[config.mk]
export PLATFORM = asap7
export DESIGN_NAME = result_bcd
export DESIGN_NICKNAME = d
export VERILOG_FILES = /design/src/rtl/result_bcd.sv
export SDC_FILE = /design/constraint.sdc
export NUM_CORES = 1
export LEC_CHECK = 0
export ABC_AREA = 1
export BUFFER_PORTS_ARGS = -buffer_cell BUFx3_ASAP7_75t_R
export CELL_PAD_IN_SITES_DETAIL_PLACEMENT = 0
export CELL_PAD_IN_SITES_GLOBAL_PLACEMENT = 1
export CORE_UTILIZATION = 46
export CORNER = WC
export DETAILED_ROUTE_END_ITERATION = 16
export HOLD_SLACK_MARGIN = 3.0
export MAX_ROUTING_LAYER = M5
export PLACE_DENSITY = 0.78
export SYNTH_ARGS = -nofsm -noshare
export SYNTH_HDL_FRONTEND = slang
export SYNTH_SLANG_ARGS = --single-unit
[constraint.sdc]
# times in ps, capacitances in fF
create_clock -name clk -period 385 [get_ports clk]
set_clock_uncertainty 15 [all_clocks]
set_input_delay 0 -clock clk [delete_from_list [all_inputs] [get_ports clk]]
set_output_delay 0 -clock clk [all_outputs]
set_load 2 [all_outputs]
[src/rtl/result_bcd.sv]
// result_bcd: captures the controller's datapath result on the rising edge of
// `completed` and converts it to packed BCD plus a sign flag using a
// one-bit-per-clock shift-add-3 (double-dabble) engine.
module result_bcd #(
   parameter int WIDTH  = 8,
   parameter int DIGITS = 3,
   parameter int SIGNED = 1
) (
   input  logic                  clk,
   input  logic                  rst,
   input  logic                  completed,
   input  logic [WIDTH-1:0]      result,
   output logic [4*DIGITS-1:0]   bcd,
   output logic                  neg,
   output logic                  busy,
   output logic                  valid,
   output logic                  done
);

   localparam int CW = $clog2(WIDTH + 1);

   typedef enum logic [1:0] {S_IDLE, S_SHIFT, S_FINISH} state_t;

   state_t                state_q, state_d;
   logic                  completed_q, completed_d;
   logic [WIDTH-1:0]      bin_q, bin_d;
   logic [4*DIGITS-1:0]   dig_q, dig_d;
   logic [CW-1:0]         cnt_q, cnt_d;
   logic                  sign_q, sign_d;
   logic [4*DIGITS-1:0]   bcd_q, bcd_d;
   logic                  neg_q, neg_d;
   logic                  busy_q, busy_d;
   logic                  valid_q, valid_d;
   logic                  done_q, done_d;

   logic                  start;
   logic                  is_neg;
   logic [WIDTH-1:0]      mag;
   logic [4*DIGITS-1:0]   dig_adj;

   // Start only on an observed low->high of `completed` while idle.
   assign start  = completed & ~completed_q & (state_q == S_IDLE);
   // Two's complement magnitude; the most negative value still fits unsigned.
   assign is_neg = (SIGNED != 0) && result[WIDTH-1];
   assign mag    = is_neg ? (~result + {{(WIDTH-1){1'b0}}, 1'b1}) : result;

   // Double-dabble correction: bump every digit >= 5 by 3 before shifting.
   always_comb begin
      dig_adj = dig_q;
      for (int i = 0; i < DIGITS; i++) begin
         if (dig_q[4*i +: 4] >= 4'd5)
            dig_adj[4*i +: 4] = dig_q[4*i +: 4] + 4'd3;
      end
   end

   // Next-state and next-output logic for the conversion sequencer.
   always_comb begin
      state_d     = state_q;
      completed_d = completed;
      bin_d       = bin_q;
      dig_d       = dig_q;
      cnt_d       = cnt_q;
      sign_d      = sign_q;
      bcd_d       = bcd_q;
      neg_d       = neg_q;
      busy_d      = busy_q;
      valid_d     = valid_q;
      done_d      = 1'b0;
      case (state_q)
         S_IDLE: begin
            if (start) begin
               bin_d   = mag;
               sign_d  = is_neg;
               dig_d   = '0;
               cnt_d   = CW'(WIDTH);
               busy_d  = 1'b1;
               valid_d = 1'b0;
               state_d = S_SHIFT;
            end
         end
         S_SHIFT: begin
            {dig_d, bin_d} = {dig_adj, bin_q} << 1;
            cnt_d          = cnt_q - CW'(1);
            if (cnt_q == CW'(1))
               state_d = S_FINISH;
         end
         S_FINISH: begin
            bcd_d   = dig_q;
            neg_d   = sign_q;
            valid_d = 1'b1;
            done_d  = 1'b1;
            busy_d  = 1'b0;
            state_d = S_IDLE;
         end
         default: state_d = S_IDLE;
      endcase
   end

   // State and registered outputs; reset beats a coincident start.
   always_ff @(posedge clk) begin
      if (rst) begin
         state_q     <= S_IDLE;
         completed_q <= 1'b1;
         bin_q       <= '0;
         dig_q       <= '0;
         cnt_q       <= '0;
         sign_q      <= 1'b0;
         bcd_q       <= '0;
         neg_q       <= 1'b0;
         busy_q      <= 1'b0;
         valid_q     <= 1'b0;
         done_q      <= 1'b0;
      end else begin
         state_q     <= state_d;
         completed_q <= completed_d;
         bin_q       <= bin_d;
         dig_q       <= dig_d;
         cnt_q       <= cnt_d;
         sign_q      <= sign_d;
         bcd_q       <= bcd_d;
         neg_q       <= neg_d;
         busy_q      <= busy_d;
         valid_q     <= valid_d;
         done_q      <= done_d;
      end
   end

   assign bcd   = bcd_q;
   assign neg   = neg_q;
   assign busy  = busy_q;
   assign valid = valid_q;
   assign done  = done_q;

endmodule

==> run metrics, run 1 <==
Post-Syn Area 33.2 um2; boundary pin count 27; CTS H-tree depth 2; Worst Setup End Kind flip-flop; Slowest cell on crit path DFFHQNx1; Worst Path Arrival 409 ps; Max FO, Critical Path 7; status complete, no violations; Die ar. 110 um2; achievable frequency 2.74 GHz; Top Family by Delay on Critical Path flip-flops; R2R Path Start state_q[1]; flop2flop setup slack 20 ps; Num CTS Buffers 5; Final Hold Fails 0; DRC viols 0; Pre-antenna DRT Iters 2; clock buffer depth 2; WP buf/inv 3; Clk pin slew, worst setup/hold paths 59 ps; Seq/Total Area, Yosys 38.7%; hold_sp result[5]; setup TNS 0 ps; RSZ-0062 raised after global routing no; syn_nets 273; Critical Path Source state_q[1]; synthesized flop and latch total 44; first-pass GRT wire length 970 um; slew at the pin closest to its max-slew limit 109 ps; Final setup viols 0; layout cell share with drive strength beyond 1 41.6%; cts repair resizes 0; Clock Sinks 44; Buffers on Ports 26; vias per inst 5.75; worst stage delay on the critical path 126 ps; overall power 0.194 mW; Vias 2266; Final ANT Viol Nets 0; Distinct cells, synth 25; area grow syn2layout 21.7%; syn avg cell area 0.127 um2; Syn Inst Count 262; maximum capacitance violations 0; startpoint types flip-flop; worst skew pair latency 80 ps; die height 10.5 um; core area 70.5 um2; starting density of the core 47.0%; 1st-iter DRT viols 22; Setup CP Type reg -> reg; DP HPWL 397 um; CP required 428 ps; Static Leak 557 nW; DIE WIDTH 10.5 um; number of global-route vias before repair 2240; Slew HR 65.9%; antenna cells 0; commonest cells after routing, fill and taps aside 45 x BUFx2, 44 x INVx1, 44 x DFFHQNx1, 30 x OA21x2, 28 x BUFx3; Pwr Density 4810 mW/mm2; CP Cell Sequence INVx4 > NOR2x2 > BUFx2 > NOR2x1 > NAND3x1 > BUFx2 > AOI21x1; FP Rows 31; max-slew violation count 0; post-layout min period 365 ps; Total Wirelength 547 um; commonest non-fill, non-tap cell in the layout BUFx2; largest net degree at the start of global routing 20; TritonCTS clock tree built; min-delay worst type in -> reg; CP dominant cell by count BUFx2; gr ovfl total 0; nets 342; GPL Wtd Cong 0.559; period utilization 94.9%; final worst hold slack 7.73 ps; worst ir drop on vdd 1300 uV; wire length per cell 1.39 um; gr usage total 8.73%; Synth warnings 1; clock root cell BUFx2
## timing repair
item,in CTS,in global routing
endpoints found under the hold margin,17,0
hold buffers,32,0
setup buffers,0,1
setup endpoints to repair,0,2
## per-stage QoR
step | utilization (%) | area (um2) | worst slack [ps] | std cells
after floorplan | - | 33.2 | 33.2 | 262
after global placement | 52.8 | 37.3 | 33.2 | 353
after detailed placement | 52.8 | 37.3 | 32.1 | 353
after CTS | 57.0 | 40.2 | 9.78 | 393
after global routing | 57.2 | 40.4 | 7.94 | 394
final | 57.2 | 40.4 | 19.6 | 394
## cell type report
type	count	area, um2
Sequential cell	44	12.8
Timing Repair Buffer	69	5.66
Tap cell	62	1.81
Fill cell	399	30.2
Clock buffer	8	0.627
Inverter	47	2.13
Multi-Input combinational cell	164	17.3
## per-layer routing
metal  up-vias  share of wire, %  GRT usage (%)  routed length (um)
M1         978                 -              -                   -
M2        1200                47           16.5                 255
M3          67                45           12.8                 245
M4          21               5.7           1.80                  31
M5           0               2.6           1.57                  14
M6           0                 0              -                   0
M7           -                 0              -                   0
## logic make-up after synthesis
family                 share of synthesized area, %
AO/OA/AOI/OAI                                  28.3
AND/OR/NAND/NOR                                21.0
XOR/XNOR                                       2.90
buffers and inverters                          9.10
flip-flops                                     38.7
## final timing paths
kind | depth (start not counted) | to
min reg2reg | 1 | dig_q[0]
max reg2reg | 7 | bin_q[7]
max | 7 | bin_q[7]
min | 6 | bin_q[5]
## power breakdown
part / internal, mW / leakage, nW / switching (mW) / total, mW
clock: 0.0180 / 8.49 / 0.0320 / 0.0500
combinational: 0.0152 / 436 / 0.0172 / 0.0328
sequential: 0.110 / 113 / 0.00167 / 0.111
## synth_stat cells (all sizes together)
master | number | share of area (%)
OA21 | 30 | 9.2
OR2 | 2 | 0.53
INV | 47 | 6.4
NOR2 | 24 | 6.7
AND2 | 5 | 1.3
NAND2 | 26 | 8.3
AO21 | 18 | 4.8
AOI21 | 17 | 6.0
OAI21 | 15 | 5.3
OR3 | 5 | 1.3
OR4 | 1 | 0.31
AO22 | 5 | 2.1
BUF | 7 | 2.7
XOR2 | 6 | 2.9
NAND3 | 2 | 0.97
OAI22 | 2 | 0.88
DFFHQN | 44 | 39
AND3 | 6 | 1.6
## sequential cells by signal, indices dropped and copies added, names as in the netlist
signal	flops
sign_q	1
busy	1
bcd	12
completed_q	1
bin_q	8
dig_q	12
neg	1
cnt_q	4
done	1
state_q	2
valid	1
## worst reg2reg max path: cells and delay by family, from the launching register on
kind                   cells  stage delay [ps]
flip-flops                 1              126
buffers and inverters      3              112
AND/OR/NAND/NOR            3               75
AO/OA/AOI/OAI              1               17
Note: power is estimated with default switching activity, not from simulation.
==> run 2, diff against run 1 <==
HOLD_SLACK_MARGIN = 8.0   (was 3.0)
==> run metrics, run 2 (same netlist as run 1, synthesis figures left out) <==
Num CTS Buffers 5 (unchanged); DIE WIDTH 10.5 um (unchanged); final worst hold slack 14.1 ps (+6.36 ps); CP required 430 ps (+2 ps); Critical Path Source state_q[1]; clock root cell BUFx2; max-slew violation count 0 (unchanged); status complete, no violations; period utilization 94.7% (-0.24 points); worst setup margin 20.6 ps (+0.934 ps); maximum capacitance violations 0 (unchanged); commonest cells after routing, fill and taps aside 51 x BUFx2, 44 x INVx1, 44 x DFFHQNx1, 30 x OA21x2, 28 x BUFx3; Total Wirelength 556 um (+1.6%); min-delay worst type in -> reg; Static Leak 562 nW (+0.91%); first-pass GRT wire length 980 um (+1.0%); Final ANT Viol Nets 0 (unchanged); wire length per cell 1.39 um (+0.12%); Worst Setup End Kind flip-flop; layout cell share with drive strength beyond 1 42.6% (+1.0 points); DP HPWL 397 um (unchanged); startpoint types flip-flop; achievable frequency 2.74 GHz (+0.26%); Layout fillers 399 (unchanged); Final setup viols 0 (unchanged); number of global-route vias before repair 2249 (+0.40%); nets 348 (+1.8%); 1st-iter DRT viols 38 (+73%); Clk pin slew, worst setup/hold paths 60 ps (about the same); starting density of the core 47.0% (unchanged); Slew HR 65.9% (about the same); reg2reg end cnt_q[1]; DRC viols 0 (unchanged); Vias 2291 (+1.1%); post-layout min period 364 ps (-0.934 ps); FP Rows 31 (unchanged); largest net degree at the start of global routing 20 (unchanged); Placed Instances 353 (unchanged); TritonCTS clock tree built; crit path capture cnt_q[1]; slew at the pin closest to its max-slew limit 109 ps (-0.201 ps); Clock Sinks 44 (unchanged); clock buffer depth 2 (unchanged); worst skew pair latency 81 ps (about the same); Pwr Density 4800 mW/mm2 (-0.31%); Die ar. 110 um2 (unchanged); Pre-antenna DRT Iters 2 (unchanged); dpl ws 32.1 ps (unchanged); Final Hold Fails 0 (unchanged); RSZ-0062 raised after global routing no; non-filler instance count after layout 400 (+1.5%); Buffers on Ports 26 (unchanged); die height 10.5 um (unchanged); area grow syn2layout 23.0%; Setup CP Type reg -> reg; CTS H-tree depth 2 (unchanged); gr usage total 8.85% (+0.12 points); GPL Wtd Cong 0.559 (unchanged); antenna cells 0 (unchanged); hold path depth 6 (unchanged); Worst Path Arrival 409 ps (about the same); commonest non-fill, non-tap cell in the layout BUFx2; gr ovfl total 0 (unchanged); Max FO, Critical Path 6 (-1); boundary pin count 27 (unchanged); vias per inst 5.73 (-0.41%); cts repair resizes 0 (unchanged); R2R Path Start state_q[1]; setup TNS 0 ps (unchanged); flop2flop setup slack 21 ps (about the same); core area 70.5 um2 (unchanged); worst ir drop on vdd 1310 uV (+0.92%); R2R depth 5 (-2)
run 2: power by group:
part / internal [mW] / switching, mW
logic: 0.0161 / 0.0176
registers: 0.110 / 0.00167
clock network: 0.0180 / 0.0322
run 2: worst max-delay path, cell delays in order, from the launching register on:
cell and delay [ps]:
DFFHQNx1 126, NAND2x1 39, NOR2x1 45, INVx1 44, AND3x1 44, AO21x2 30
run 2: worst min-delay path by stage:
stage          startpoint  slack [ps]     endpoint
5_1_grt         result[1]          13     bin_q[1]
6_report        result[1]          14     bin_q[1]
2_1_floorplan         rst           1     bin_q[6]
4_1_cts         completed          10  completed_q
3_5_place_dp          rst          28     cnt_q[3]
3_3_place_gp          rst          27     cnt_q[3]
run 2: what timing repair did:
item                                    4_1_cts  5_1_grt
hold buffers                                 37        1
hold endpoints to repair                     18        1
setup buffers                                 0        1
endpoints found under the setup margin        0        2
run 2: per-layer routing:
metal | track usage [%] | wire (um)
M2 | 16.8 | 257
M3 | 12.9 | 249
M4 | 1.87 | 34
M5 | 1.57 | 14
M6 | - | 0
M7 | - | 0
run 2: cell type report:
| type | instances | area, um2 | share of cell area, % |
|---|---|---|---|
| multi-input combinational | 164 | 17.3 | 42.4 |
| sequential | 44 | 12.8 | 31.5 |
| timing repair buffer | 75 | 6.09 | 14.9 |
| inverter | 47 | 2.13 | 5.22 |
| tap | 62 | 1.81 | 4.43 |
| clock buffer | 8 | 0.627 | 1.54 |
run 2: per-stage QoR:
stage / util [%] / instance area, um2 / power, mW
after floorplan: - / 33.2 / 0.139
after global placement: 52.8 / 37.3 / 0.144
after detailed placement: 52.8 / 37.3 / 0.144
after CTS: 57.5 / 40.6 / 0.196
after global routing: 57.9 / 40.8 / 0.202
final: 57.9 / 40.8 / 0.196
